<file path="config.mk">
export PLATFORM = asap7
export DESIGN_NAME = bcd_conv_sched_flat
export DESIGN_NICKNAME = d
export VERILOG_FILES = /design/src/rtl/bcd_conv_sched_if.sv /design/src/rtl/bcd_conv_sched.sv /design/src/flat_wrapper.sv
export SDC_FILE = /design/constraint.sdc
export NUM_CORES = 1
export LEC_CHECK = 0
export BUFFER_PORTS_ARGS = -buffer_cell BUFx2_ASAP7_75t_R
export CORE_UTILIZATION = 50
export CORNER = TC
export DETAILED_ROUTE_END_ITERATION = 8
export PLACE_DENSITY = 0.9
export SYNTH_ARGS = -nofsm -noshare
export SYNTH_HDL_FRONTEND = slang
export SYNTH_SLANG_ARGS = --single-unit
</file>
<file path="constraint.sdc">
# times in ps, capacitances in fF
create_clock -name sys_clk -period 455 [get_ports sys_clk]
set_input_delay 45.5 -clock sys_clk [delete_from_list [all_inputs] [get_ports sys_clk]]
set_output_delay 45.5 -clock sys_clk [all_outputs]
set_load 2 [all_outputs]
</file>
<file path="src/rtl/bcd_conv_sched_if.sv">
// Bundle of the requester, converter and response signals of bcd_conv_sched.
//
// master: the environment side (requesters + BCD converter) drives requests
//         and converter results, observes accepts, converter commands and
//         responses.
// slave : the scheduler side (bcd_conv_sched).
//
// Signals:
//   req_valid  [NUM_REQ]         per-requester request, held until accepted
//   req_data   [NUM_REQ*DATA_W]  operands, requester i at [i*DATA_W +: DATA_W]
//   req_ready  [NUM_REQ]         one-hot accept strobe (IDLE only)
//   conv_start                   one-cycle start pulse to the converter
//   conv_data  [DATA_W]          clamped operand for the converter
//   conv_done                    converter result-valid pulse
//   conv_bcd   [BCD_W]           converter result
//   rsp_valid  [NUM_REQ]         one-hot, one-cycle response strobe
//   rsp_bcd    [BCD_W]           result, held between responses
//   rsp_ovf                      operand was clamped (qualified by rsp_valid)
//   rsp_err                      converter timed out (qualified by rsp_valid)
//   busy                         scheduler is not idle
interface bcd_conv_sched_if #(
  parameter int unsigned NUM_REQ = 4,
  parameter int unsigned DATA_W  = 32,
  parameter int unsigned BCD_W   = 32
);
  logic [NUM_REQ-1:0]        req_valid;
  logic [NUM_REQ*DATA_W-1:0] req_data;
  logic [NUM_REQ-1:0]        req_ready;
  logic                      conv_start;
  logic [DATA_W-1:0]         conv_data;
  logic                      conv_done;
  logic [BCD_W-1:0]          conv_bcd;
  logic [NUM_REQ-1:0]        rsp_valid;
  logic [BCD_W-1:0]          rsp_bcd;
  logic                      rsp_ovf;
  logic                      rsp_err;
  logic                      busy;

  modport master (
    output req_valid, req_data, conv_done, conv_bcd,
    input  req_ready, conv_start, conv_data, rsp_valid, rsp_bcd,
           rsp_ovf, rsp_err, busy
  );

  modport slave (
    input  req_valid, req_data, conv_done, conv_bcd,
    output req_ready, conv_start, conv_data, rsp_valid, rsp_bcd,
           rsp_ovf, rsp_err, busy
  );
endinterface

</file>
<file path="src/rtl/bcd_conv_sched.sv">
// Shares one binary-to-8-digit-BCD converter among NUM_REQ requesters
// (frequency, Vpp, period, trigger-level readouts, ...).
//
// Flow: IDLE picks a requester round-robin and accepts it combinationally,
// START pulses conv_start with the clamped operand, WAIT holds until
// conv_done or TIMEOUT cycles, RESP returns the result to the owner.
// One conversion is in flight at a time.
//
// Ports:
//   sys_clk  system clock
//   sys_rst  synchronous active-high reset; abandons any in-flight job
//   bus      bcd_conv_sched_if.slave (requests, converter, responses)
module bcd_conv_sched #(
  parameter int unsigned NUM_REQ = 4,
  parameter int unsigned DATA_W  = 32,
  parameter int unsigned BCD_W   = 32,
  parameter int unsigned MAX_VAL = 99999999,
  parameter int unsigned TIMEOUT = 127
) (
  input  logic            sys_clk,
  input  logic            sys_rst,
  bcd_conv_sched_if.slave bus
);

  localparam int unsigned       IDX_W    = $clog2(NUM_REQ);
  localparam int unsigned       CNT_W    = $clog2(TIMEOUT + 1);
  localparam logic [DATA_W-1:0] MAX_V    = DATA_W'(MAX_VAL);
  localparam logic [IDX_W-1:0]  LAST_IDX = IDX_W'(NUM_REQ - 1);
  localparam logic [CNT_W-1:0]  CNT_LAST = CNT_W'(TIMEOUT - 1);

  typedef enum logic [1:0] {
    IDLE,
    START,
    WAIT,
    RESP
  } state_t;

  state_t             state_q, state_d;
  logic [IDX_W-1:0]   rr_ptr_q, rr_ptr_d;
  logic [IDX_W-1:0]   owner_q, owner_d;
  logic [CNT_W-1:0]   cnt_q, cnt_d;
  logic               ovf_q, ovf_d;
  logic               conv_start_q, conv_start_d;
  logic [DATA_W-1:0]  conv_data_q, conv_data_d;
  logic [NUM_REQ-1:0] rsp_valid_q, rsp_valid_d;
  logic [BCD_W-1:0]   rsp_bcd_q, rsp_bcd_d;
  logic               rsp_ovf_q, rsp_ovf_d;
  logic               rsp_err_q, rsp_err_d;
  logic               busy_q, busy_d;

  logic               win_found;
  logic [IDX_W-1:0]   win_idx;
  logic [IDX_W-1:0]   cand;
  logic [DATA_W-1:0]  operand;
  logic [NUM_REQ-1:0] req_ready_c;

  // Round-robin search starting at rr_ptr and wrapping; first hit wins.
  always_comb begin
    win_found = 1'b0;
    win_idx   = '0;
    cand      = '0;
    for (int unsigned i = 0; i < NUM_REQ; i++) begin
      cand = IDX_W'((32'(rr_ptr_q) + i) % NUM_REQ);
      if (!win_found && bus.req_valid[cand]) begin
        win_found = 1'b1;
        win_idx   = cand;
      end
    end
  end

  always_comb begin
    operand = '0;
    for (int unsigned i = 0; i < NUM_REQ; i++) begin
      if (win_idx == IDX_W'(i)) begin
        operand = bus.req_data[i*DATA_W +: DATA_W];
      end
    end
  end

  // The accept strobe is combinational so the handshake completes in the
  // same cycle the winner is chosen.
  always_comb begin
    req_ready_c = '0;
    if (state_q == IDLE && win_found) begin
      req_ready_c[win_idx] = 1'b1;
    end
  end

  always_comb begin
    state_d      = state_q;
    rr_ptr_d     = rr_ptr_q;
    owner_d      = owner_q;
    cnt_d        = cnt_q;
    ovf_d        = ovf_q;
    conv_start_d = 1'b0;
    conv_data_d  = conv_data_q;
    rsp_valid_d  = '0;
    rsp_bcd_d    = rsp_bcd_q;
    rsp_ovf_d    = rsp_ovf_q;
    rsp_err_d    = rsp_err_q;

    case (state_q)
      IDLE: begin
        if (win_found) begin
          owner_d = win_idx;
          if (operand > MAX_V) begin
            conv_data_d = MAX_V;
            ovf_d       = 1'b1;
          end else begin
            conv_data_d = operand;
            ovf_d       = 1'b0;
          end
          // conv_start is registered, so it is raised on entry to START.
          conv_start_d = 1'b1;
          state_d      = START;
        end
      end

      START: begin
        cnt_d   = '0;
        state_d = WAIT;
      end

      WAIT: begin
        cnt_d = cnt_q + 1'b1;
        // cnt_q counts completed WAIT cycles, so CNT_LAST marks the
        // TIMEOUT-th WAIT cycle; done takes priority over the timeout.
        if (bus.conv_done) begin
          rsp_bcd_d            = bus.conv_bcd;
          rsp_err_d            = 1'b0;
          rsp_ovf_d            = ovf_q;
          rsp_valid_d[owner_q] = 1'b1;
          state_d              = RESP;
        end else if (cnt_q == CNT_LAST) begin
          rsp_bcd_d            = '0;
          rsp_err_d            = 1'b1;
          rsp_ovf_d            = ovf_q;
          rsp_valid_d[owner_q] = 1'b1;
          state_d              = RESP;
        end
      end

      RESP: begin
        rr_ptr_d = (owner_q == LAST_IDX) ? '0 : owner_q + 1'b1;
        state_d  = IDLE;
      end

      default: begin
        state_d = IDLE;
      end
    endcase

    busy_d = (state_d != IDLE);
  end

  always_ff @(posedge sys_clk) begin
    if (sys_rst) begin
      state_q      <= IDLE;
      rr_ptr_q     <= '0;
      owner_q      <= '0;
      cnt_q        <= '0;
      ovf_q        <= 1'b0;
      conv_start_q <= 1'b0;
      conv_data_q  <= '0;
      rsp_valid_q  <= '0;
      rsp_bcd_q    <= '0;
      rsp_ovf_q    <= 1'b0;
      rsp_err_q    <= 1'b0;
      busy_q       <= 1'b0;
    end else begin
      state_q      <= state_d;
      rr_ptr_q     <= rr_ptr_d;
      owner_q      <= owner_d;
      cnt_q        <= cnt_d;
      ovf_q        <= ovf_d;
      conv_start_q <= conv_start_d;
      conv_data_q  <= conv_data_d;
      rsp_valid_q  <= rsp_valid_d;
      rsp_bcd_q    <= rsp_bcd_d;
      rsp_ovf_q    <= rsp_ovf_d;
      rsp_err_q    <= rsp_err_d;
      busy_q       <= busy_d;
    end
  end

  assign bus.req_ready  = req_ready_c;
  assign bus.conv_start = conv_start_q;
  assign bus.conv_data  = conv_data_q;
  assign bus.rsp_valid  = rsp_valid_q;
  assign bus.rsp_bcd    = rsp_bcd_q;
  assign bus.rsp_ovf    = rsp_ovf_q;
  assign bus.rsp_err    = rsp_err_q;
  assign bus.busy       = busy_q;

endmodule

</file>
<file path="src/flat_wrapper.sv">
// flat-port wrapper written by rule: the top's interface ports become plain ports
module bcd_conv_sched_flat 
#(
  parameter int unsigned NUM_REQ = 4,
  parameter int unsigned DATA_W  = 32,
  parameter int unsigned BCD_W   = 32,
  parameter int unsigned MAX_VAL = 99999999,
  parameter int unsigned TIMEOUT = 127
)
  (sys_clk, sys_rst, bus_req_valid, bus_req_data, bus_conv_done, bus_conv_bcd, bus_req_ready, bus_conv_start, bus_conv_data, bus_rsp_valid, bus_rsp_bcd, bus_rsp_ovf, bus_rsp_err, bus_busy);
  bcd_conv_sched_if #(.NUM_REQ(NUM_REQ), .DATA_W(DATA_W), .BCD_W(BCD_W)) bus_i ();
  input  logic sys_clk;
  input  logic sys_rst;
  input wire logic [$bits(bus_i.req_valid)-1:0] bus_req_valid;
  input wire logic [$bits(bus_i.req_data)-1:0] bus_req_data;
  input wire logic [$bits(bus_i.conv_done)-1:0] bus_conv_done;
  input wire logic [$bits(bus_i.conv_bcd)-1:0] bus_conv_bcd;
  output wire logic [$bits(bus_i.req_ready)-1:0] bus_req_ready;
  output wire logic [$bits(bus_i.conv_start)-1:0] bus_conv_start;
  output wire logic [$bits(bus_i.conv_data)-1:0] bus_conv_data;
  output wire logic [$bits(bus_i.rsp_valid)-1:0] bus_rsp_valid;
  output wire logic [$bits(bus_i.rsp_bcd)-1:0] bus_rsp_bcd;
  output wire logic [$bits(bus_i.rsp_ovf)-1:0] bus_rsp_ovf;
  output wire logic [$bits(bus_i.rsp_err)-1:0] bus_rsp_err;
  output wire logic [$bits(bus_i.busy)-1:0] bus_busy;
  assign bus_i.req_valid = bus_req_valid;
  assign bus_i.req_data = bus_req_data;
  assign bus_i.conv_done = bus_conv_done;
  assign bus_i.conv_bcd = bus_conv_bcd;
  assign bus_req_ready = bus_i.req_ready;
  assign bus_conv_start = bus_i.conv_start;
  assign bus_conv_data = bus_i.conv_data;
  assign bus_rsp_valid = bus_i.rsp_valid;
  assign bus_rsp_bcd = bus_i.rsp_bcd;
  assign bus_rsp_ovf = bus_i.rsp_ovf;
  assign bus_rsp_err = bus_i.rsp_err;
  assign bus_busy = bus_i.busy;
  bcd_conv_sched #(.NUM_REQ(NUM_REQ), .DATA_W(DATA_W), .BCD_W(BCD_W), .MAX_VAL(MAX_VAL), .TIMEOUT(TIMEOUT)) u_core (.sys_clk(sys_clk), .sys_rst(sys_rst), .bus(bus_i));
endmodule
</file>
==> reports/results.md, run 1 <==
| Parameter | Reported |
| --- | --- |
| Leading cell types by total area after synthesis | DFFHQNx1_ASAP7_75t_R 33%, AND2x2_ASAP7_75t_R 8.9%, OA21x2_ASAP7_75t_R 6.0% |
| Post-synth top area cell | DFFHQNx1_ASAP7_75t_R |
| Power per unit of standard cell area | 7179 mW/mm2 |
| H-tree levels | 3 |
| FMAX | 2.342 GHz |
| TritonCTS clock tree | done |
| Status | completed |
| Most common library cell in the layout ignoring fill and taps | BUFx2_ASAP7_75t_R |
| Register bit total from synthesis | 81 |
| Hold Buf Count CTS | 0 |
| End of the worst hold path | u_core.cnt_q[4]$_SDFFE_PP0P_ |
| Post-detailed-route DRC marker count | 0 |
| Min Clock Period, post-route | 427.0 ps |
| VDD IR-drop max | 2483 uV |
| Synthesized netlist cell count | 594 |
| Fraction of final layout cells sized beyond drive strength 1 | 53.93% |
| M3 WL | 777 um |
| Worst flop-to-flop path endpoint | u_core.bus.conv_data[3]$_SDFFE_PP0P_ |
| Data arrival time of the critical path | 478 ps |
| CTS sink cnt | 81 |
| Number of port buffers | 237 |
| Unrepaired setup endpoints after global routing | no |
| Die area | 195.6 um2 |
| Number of gates resized after cts | 0 |
| Top routing layer in use | M5 |
| Sum of net half-perimeters after detailed placement | 1.422 mm |
| Final Hold Violating Endpoints | 0 |
| Max-slew headroom | 34.47% |
| Drt via density | 6.878 |
| Core area | 141.8 um2 |
| Max-cap viol count | 0 |
| Post-Syn Area | 71.82 um2 |
| Leading cell types in the layout, fill and taps excluded | 238 x BUFx2_ASAP7_75t_R, 87 x INVx1_ASAP7_75t_R, 81 x DFFHQNx1_ASAP7_75t_R |
| Worst skew pair latency | 64 ps |
| Finished Core Util | 64.29% |
| Transition time of the tightest slew-check pin | 209.7 ps |
| Initial Utilization | 50.66% |
| Mean post-synth cell area | 0.1209 um2 |
| Count of antenna-violating nets left after detailed routing | 0 |
| Total leakage power | 81.03 nW |
| Die extent in y | 13.99 um |
| Fraction of registers with async set/reset | 0% |
| Hold WC Path Type | in -> reg |
| Source of the worst hold timing path | sys_rst |
| Number of standard-cell rows in the floorplan | 44 |
| Detailed-route via count | 6204 |
| Ratio of final minimum period to clock period | 93.85% |
| Setup TNS Final | 0 ps |
| Via count of the first global-routing pass | 5951 |
| Wire length on M2 | 630 um |
| Wirelength, routed | 1.782 mm |
| Critical Path Start Type | flop |
| Worst Path Max Fanout | 20 |
| Post-synthesis to final-layout area growth | 26.92% |
| Dpl ws | 30.70 ps |
| Required time reported for the critical path endpoint | 506 ps |
| Worst clock skew | 4.844 ps |
| Sort of element at the end of the critical path | flop |
| Clk Tree Root Cell | BUFx4_ASAP7_75t_R |
| PnR Total Power | 0.6544 mW |
| Global route overflow | 0 |
| Flop-to-flop setup slack | 28 ps |
| Sequential fraction of the synthesis area | 32.89% |
| Worst setup path category | reg -> reg |
| Average wire per standard cell | 1.976 um |
| Portion of synthesized cell area occupied by the leading cell type | 32.89% |
| Worst setup margin | 27.98 ps |
| Total number of nets in the final design | 976 |
| Hold Path Stages | 2 |
| Die Width | 13.99 um |
| I/O pins | 243 |
| Total count of max-transition violations in the final report | 0 |
| Global routing usage summed across all routing layers | 11.05% |
| Initial DRC count | 93 |
| Clock-pin slew reported for the worst setup and hold paths after clock tree synthesis | 27 ps |
| Top_reg_cell synth | DFFHQNx1_ASAP7_75t_R |
| First-pass GRT wire length | 2.804 mm |
| Yosys Warn Count | 1 |
| Number of detailed-route iterations in the first pass | 4 |
| Total CTS buffers | 9 |
| Reg2Reg Depth | 10 |
| Antenna cell count | 0 |
| Sum of M4 wire segment lengths after detailed routing | 293 um |
| # setup viols final | 0 |
| Number of distinct library cells after synthesis | 38 |
| Layout fillers | 755 |
| Largest net degree at the start of global routing | 74 |
| Startpoint of the most critical register-to-register path | u_core.rr_ptr_q[0]$_SDFFE_PP0P_ |
| Final RePlAce weighted congestion | 0.5745 |
| Number of buffers added for setup after CTS | 0 |
| Max Root-Sink Buffers | 2 |
sequential cells by signal, indices dropped and copies added, names as in the netlist, 2 cells and up:
name / cells
u_core.bus.rsp_valid: 4
u_core.cnt_q: 7
u_core.owner_q: 2
u_core.bus.conv_data: 27
u_core.bus.rsp_bcd: 32
u_core.state_q: 2
u_core.rr_ptr_q: 2
per-stage QoR:
| stage | cell area, um2 | std cells | hold slack, ps |
|---|---|---|---|
| floorplan | 72.00 | 598 | 41.50 |
| global placement | 88.97 | 886 | 62.36 |
| detailed placement | 88.97 | 886 | 62.84 |
| CTS | 91.15 | 902 | 11.95 |
| global route | 91.15 | 902 | 11.17 |
| finish | 91.15 | 902 | 12.45 |
layer usage:
metal  track usage [%]  up-vias
M6                   0        0
M1                   -     2467
M4               6.373       97
M7                   0        -
M5               3.476        0
M2               24.03     3132
M3               20.42      508
critical path: stages (launching register included):
cell and delay (ps):
DFFHQNx1_ASAP7_75t_R 72, AO21x1_ASAP7_75t_R 33, NAND2x1_ASAP7_75t_R 39, BUFx6f_ASAP7_75t_R 36
OA211x2_ASAP7_75t_R 31, AOI211x1_ASAP7_75t_R 12, AOI21x1_ASAP7_75t_R 20, AND5x1_ASAP7_75t_R 44
AND5x2_ASAP7_75t_R 47, AO21x2_ASAP7_75t_R 42, OA21x2_ASAP7_75t_R 32
power by group:
group	total [mW]	leakage, nW	internal [mW]	switching [mW]
sequential	0.258	18.0	0.246	0.0112
combinational	0.236	60.1	0.119	0.117
clock	0.161	2.90	0.0874	0.0735
cells in the mapped netlist, drive strengths merged, types with 2 or more instances:
master,instances
AO211,3
OR2,5
AND2,73
AND5,2
OA211,36
BUF,50
NOR2,15
AOI21,28
NAND2,13
AND3,24
OA31,2
OR4,6
AO21,38
OR3,17
INV,89
OAI21,4
OA21,42
AO32,2
AO22,32
DFFHQN,81
AO33,5
OR5,5
AOI211,14
cell type report:
class                           instances  area (um2)  share of cell area (%)
Timing Repair Buffer                  250       18.71                   20.52
Inverter                               89       3.922                   4.303
Sequential cell                        81       23.62                   25.91
Multi-Input combinational cell        373       39.93                   43.81
Clock inverter                          1      0.1166                  0.1280
Clock buffer                           15       2.070                   2.271
Tie cell                                5      0.2187                  0.2399
Tap cell                               88       2.566                   2.815
cells by family (layout without fill, tap and decap cells):
| logic type | count (synthesis) | in the layout | share of synthesized area, % |
|---|---|---|---|
| flops | 81 | 81 | 32.89 |
| xor+xnor | 2 | 2 | 0.4466 |
| compound gates | 209 | 209 | 34.65 |
| simple gates | 162 | 162 | 20.50 |
| other cells | 1 | 5 | 0.06090 |
| buf+inv | 139 | 355 | 11.45 |
how the worst max path moves through the flow:
| stage | to | start | slack (ps) | cells past startpoint |
|---|---|---|---|---|
| final | u_core.bus.conv_data[3]$_SDFFE_PP0P_ | u_core.rr_ptr_q[0]$_SDFFE_PP0P_ | 28 | 10 |
| after global routing | u_core.bus.conv_data[6]$_SDFFE_PP0P_ | u_core.rr_ptr_q[0]$_SDFFE_PP0P_ | 15 | 10 |
| after CTS | u_core.bus.conv_data[3]$_SDFFE_PP0P_ | u_core.rr_ptr_q[0]$_SDFFE_PP0P_ | 34 | 10 |
| after detailed placement | u_core.bus.conv_data[3]$_SDFFE_PP0P_ | bus_req_valid[0] | 31 | 10 |
| after global placement | u_core.bus.conv_data[3]$_SDFFE_PP0P_ | bus_req_valid[0] | 32 | 10 |
| after floorplan | u_core.ovf_q$_SDFFE_PP0P_ | u_core.rr_ptr_q[1]$_SDFFE_PP0P_ | 72 | 11 |
No activity file was read; power rests on OpenSTA's default activity.
==> run 2, diff against run 1 <==
--- a/config.mk
+++ b/config.mk
@@ -5,8 +5,9 @@
 export SDC_FILE = /design/constraint.sdc
 export NUM_CORES = 1
 export LEC_CHECK = 0
+export ABC_AREA = 1
 export BUFFER_PORTS_ARGS = -buffer_cell BUFx2_ASAP7_75t_R
-export CORE_UTILIZATION = 50
+export CORE_UTILIZATION = 51
 export CORNER = TC
 export DETAILED_ROUTE_END_ITERATION = 8
 export PLACE_DENSITY = 0.9
==> run 2 against run 1 <==
  * The flow now finishes with violations (setup timing)
  * Power rose by 40%
  * Register-to-register slack lost 54 ps
  * Final cell count up 18%
  * Count of clock-buffer cells in the layout down 2
  * Clock skew is essentially flat
  * Die area is 7.9% higher
  * Sequential share of layout area is 3.6 points lower
  * Non-clock buffer count increased by 59
  * Synthesized cell count rose by 15%
  * Sequential cell count stayed put
  * First-iteration DRC count up 43%
  * Critical path type unchanged
==> reports/results.md, run 2 <==
| Parameter | Reported | Delta |
| --- | --- | --- |
| Status | complete, but fails checks |  |
| Violated checks | setup timing |  |
| Data arrival time of the critical path | 529 ps | +50 ps |
| Count of antenna-violating nets left after detailed routing | 0 | unchanged |
| Layout fillers | 760 | +0.66% |
| Hold WC Path Type | in -> reg |  |
| Max-cap viol count | 0 | unchanged |
| Unrepaired setup endpoints after global routing | yes |  |
| Most common library cells after synthesis | 135 x INVx1_ASAP7_75t_R, 81 x DFFHQNx1_ASAP7_75t_R, 80 x NOR2x1_ASAP7_75t_R, 72 x NAND2x1_ASAP7_75t_R, 42 x AO22x1_ASAP7_75t_R |  |
| CP Cell Sequence | BUFx3 -> XOR2x2 -> OAI21x1 -> NAND2x2 -> NOR2x1 -> OAI21x1 -> BUFx6f -> NAND2x2 -> BUFx6f -> NOR2x2 -> NOR2x1 -> NAND2x1 -> NOR2x1 -> NAND2x1 -> NOR2x1 -> NAND3x2 -> BUFx6f -> NAND3x1 -> AOI21x1 |  |
| Worst skew pair latency | 64 ps | about the same |
| Final instance count without filler cells | 1062 | +18% |
| Wire length on M2 | 678 um | +7.6% |
| CTS sink cnt | 81 | unchanged |
| Final Hold Violating Endpoints | 0 | unchanged |
| Worst setup margin | -26.48 ps | -54.46 ps |
| Sum of M4 wire segment lengths after detailed routing | 259 um | -12% |
| Combinational family with the most area after synthesis | simple AND/OR/NAND/NOR gates |  |
| Transition time of the tightest slew-check pin | 189.6 ps | -20.09 ps |
| Yosys Warn Count | 1 | unchanged |
| Die extent in y | 14.53 um | +3.9% |
| Most common library cell in the layout ignoring fill and taps | BUFx2_ASAP7_75t_R |  |
| Largest stage delay on the critical path | 57 ps | -15 ps |
| Total number of nets in the final design | 1132 | +16% |
| Ratio of final minimum period to clock period | 105.8% | +12 points |
| Number of standard-cell rows in the floorplan | 46 | +4.5% |
| TritonCTS clock tree | done |  |
| Area of the multi-input gates | 46.85 um2 | +17% |
| Via count of the first global-routing pass | 6309 | +6.0% |
| Hold Buf Count CTS | 0 | unchanged |
| Required time reported for the critical path endpoint | 502 ps | -4 ps |
| Core area | 154.9 um2 | +9.3% |
| FMAX | 2.077 GHz | -11% |
| Initial Utilization | 51.66% | +1.0 points |
| Sequential fraction of the synthesis area | 29.51% | -3.4 points |
| Wirelength, routed | 1.892 mm | +6.2% |
| Critical Path Start Type | flop |  |
| Fraction of registers with async set/reset | 0% | unchanged |
| Number of port buffers | 237 | unchanged |
| Largest net degree at the start of global routing | 34 | -54% |
| Top_reg_cell synth | DFFHQNx1_ASAP7_75t_R |  |
| Final RePlAce weighted congestion | 0.5744 | about the same |
| Antenna cell count | 0 | unchanged |
| Post-detailed-route DRC marker count | 0 | unchanged |
| Most frequently used cell type in the post-synthesis netlist | INVx1_ASAP7_75t_R |  |
| Total count of max-transition violations in the final report | 0 | unchanged |
| Drt via density | 6.224 | -9.5% |
| Synthesized-area fraction occupied by and/or/nand/nor cells | 36.04% | +16 points |
| Leading cell types by total area after synthesis | DFFHQNx1_ASAP7_75t_R 30%, NOR2x1_ASAP7_75t_R 8.7%, NAND2x1_ASAP7_75t_R 7.9% |  |
| Worst setup path category | reg -> reg |  |
| Mean post-synth cell area | 0.1175 um2 | -2.8% |
| M3 WL | 861 um | +11% |
| Crit path buf inv count | 4 | +3 |
| Setup TNS Final | -568.9 ps | -568.9 ps |
| First-pass GRT wire length | 2.926 mm | +4.4% |
| Die Width | 14.53 um | +3.9% |
| Register bit total from synthesis | 81 | unchanged |
| Post-synth top area cell | DFFHQNx1_ASAP7_75t_R |  |
| Global route overflow | 0 | unchanged |
| H-tree levels | 3 | unchanged |
| Area share of xor/xnor cells in the synthesized design | 0.4008% | -0.046 points |
| Total CTS buffers | 9 | unchanged |
| Placed insts | 1037 | +17% |
| Worst Path Max Fanout | 8 | -60% |
| Global routing usage summed across all routing layers | 10.64% | -0.40 points |
| Worst clock skew | 4.893 ps | +0.04817 ps |
| Detailed-route via count | 6610 | +6.5% |
| Number of detailed-route iterations in the first pass | 3 | -1 |
| Min Clock Period, post-route | 481.5 ps | +54.46 ps |
| Max-slew headroom | 40.75% | +6.3 points |
| Max Root-Sink Buffers | 2 | unchanged |
| Cell type group with the largest total delay on the critical path | simple AND/OR/NAND/NOR gates |  |
| Sort of element at the end of the critical path | flop |  |
| Fraction of final layout cells sized beyond drive strength 1 | 41.55% | -12 points |
| Synthesized netlist cell count | 681 | +15% |
| Number of distinct library cells after synthesis | 32 | -16% |
| Sequential cell area | 23.62 um2 | unchanged |
| Master of the slowest instance on the critical path | DFFHQNx1_ASAP7_75t_R |  |
| I/O pins | 243 | unchanged |
| Die area | 211.0 um2 | +7.9% |
| Portion of synthesized cell area occupied by the leading cell type | 29.51% | -3.4 points |
| Power per unit of standard cell area | 8655 mW/mm2 | +21% |
| Share of the synthesized area in compound gates (AO/OA/AOI/OAI) | 21.59% | -13 points |
| Clk Tree Root Cell | BUFx4_ASAP7_75t_R |  |
| Post-synthesis to final-layout area growth | 32.45% |  |
| Post-synthesis share of cell area spent on full adders, half adders and majority gates | 0% | unchanged |
| # setup viols final | 29 | +29 |
| Total leakage power | 91.75 nW | +13% |
| VDD IR-drop max | 2570 uV | +3.5% |
| Leading cell types in the layout, fill and taps excluded | 238 x BUFx2_ASAP7_75t_R, 134 x INVx1_ASAP7_75t_R, 81 x DFFHQNx1_ASAP7_75t_R |  |
| Top cell by count, worst path | NOR2x1_ASAP7_75t_R |  |
| Average wire per standard cell | 1.782 um | -9.8% |
| Clock-pin slew reported for the worst setup and hold paths after clock tree synthesis | 26 ps | about the same |
| Sum of net half-perimeters after detailed placement | 1.550 mm | +9.0% |
| Initial DRC count | 133 | +43% |
| Post-Syn Area | 80.03 um2 | +11% |
| Number of flip-flops in the largest register | 32 | unchanged |
-- run 2: cell count changes after synthesis, moves of 10 or more --
cell / change
OA21x2_ASAP7_75t_R: -37
NAND3x1_ASAP7_75t_R: +30
NOR2x1_ASAP7_75t_R: +65
BUFx2_ASAP7_75t_R: -10
OR3x1_ASAP7_75t_R: -17
AOI211x1_ASAP7_75t_R: -14
OA211x2_ASAP7_75t_R: -30
NAND2x1_ASAP7_75t_R: +59
AND2x2_ASAP7_75t_R: -32
NOR3x1_ASAP7_75t_R: +16
INVx1_ASAP7_75t_R: +47
AO22x1_ASAP7_75t_R: +10
-- run 2: kinds of logic (layout without fill, tap and decap cells) --
family	after synthesis	count (layout)
buffers and inverters	177	462
other	1	5
DFF	81	81
xor gates and xnor gates	2	2
and+or+nand+nor	278	278
AOI/OAI and AO/OA	142	142
-- run 2: path summary, 6_finish.rpt --
| kind | from | end | slack [ps] | depth (start not counted) |
|---|---|---|---|---|
| max | u_core.rr_ptr_q[0]$_SDFFE_PP0P_ | u_core.bus.conv_data[12]$_SDFFE_PP0P_ | -26 | 19 |
| min | bus_req_data[1] | u_core.bus.conv_data[1]$_SDFFE_PP0P_ | 2 | 3 |
| max reg2reg | u_core.rr_ptr_q[0]$_SDFFE_PP0P_ | u_core.bus.conv_data[12]$_SDFFE_PP0P_ | -26 | 19 |
| min reg2reg | u_core.ovf_q$_SDFFE_PP0P_ | u_core.bus.rsp_ovf$_SDFFE_PP0P_ | 50 | 1 |
-- run 2: metrics by stage --
stage          hold WS, ps  area, um2  worst slack (ps)  utilization, %  total power [mW]
2_1_floorplan        50.45      80.23            -39.05               -            0.6308
3_3_place_gp         54.27      102.6            -7.060           66.23            0.7656
3_5_place_dp         54.44      102.6            -19.35           66.23            0.7709
4_1_cts             0.4551      104.7            -19.11           67.61            0.9013
5_1_grt             0.3519      106.0            -45.99           68.42            0.9484
6_report             1.916      106.0            -26.48           68.42            0.9174
-- run 2: worst reg2reg max path: stages, from the launching register on --
cell and delay [ps]:
DFFHQNx1_ASAP7_75t_R 57, BUFx3_ASAP7_75t_R 26, XOR2x2_ASAP7_75t_R 47, OAI21x1_ASAP7_75t_R 26
NAND2x2_ASAP7_75t_R 21, NOR2x1_ASAP7_75t_R 20, OAI21x1_ASAP7_75t_R 23, BUFx6f_ASAP7_75t_R 28
NAND2x2_ASAP7_75t_R 21, BUFx6f_ASAP7_75t_R 27, NOR2x2_ASAP7_75t_R 9, NOR2x1_ASAP7_75t_R 12
NAND2x1_ASAP7_75t_R 23, NOR2x1_ASAP7_75t_R 17, NAND2x1_ASAP7_75t_R 14, NOR2x1_ASAP7_75t_R 18
NAND3x2_ASAP7_75t_R 22, BUFx6f_ASAP7_75t_R 28, NAND3x1_ASAP7_75t_R 14, AOI21x1_ASAP7_75t_R 13
-- run 2: per-layer routing --
layer	GRT usage [%]	share of wire [%]	up-vias
M5	4.033	4.8	2
M2	23.34	36	3329
M7	0	0	-
M1	-	-	2723
M4	4.582	14	106
M6	0	0	0
M3	20.16	46	450
-- run 2: repair_timing --
action | in CTS | in global routing
endpoints found under the setup margin | 31 | 31
hold endpoints to repair | 0 | 0
resized for setup | 7 | 15
setup buffers | 2 | 4
cloned | 1 | 2
pin swaps | 8 | 13
-- run 2: power breakdown --
part	leakage (nW)	switching, mW	total [mW]	internal (mW)
clock	1.99	0.0728	0.130	0.0567
sequential	18.0	0.0159	0.273	0.258
combinational	71.7	0.286	0.514	0.228
-- run 2: final cells by class --
class	count	share of cell area, %
Tap cell	92	2.531
Sequential cell	81	22.28
Timing Repair Buffer	309	23.48
Tie cell	5	0.2063
Inverter	137	5.736
Multi-Input combinational cell	422	44.20
Clock buffer	13	1.307
Clock inverter	3	0.2613
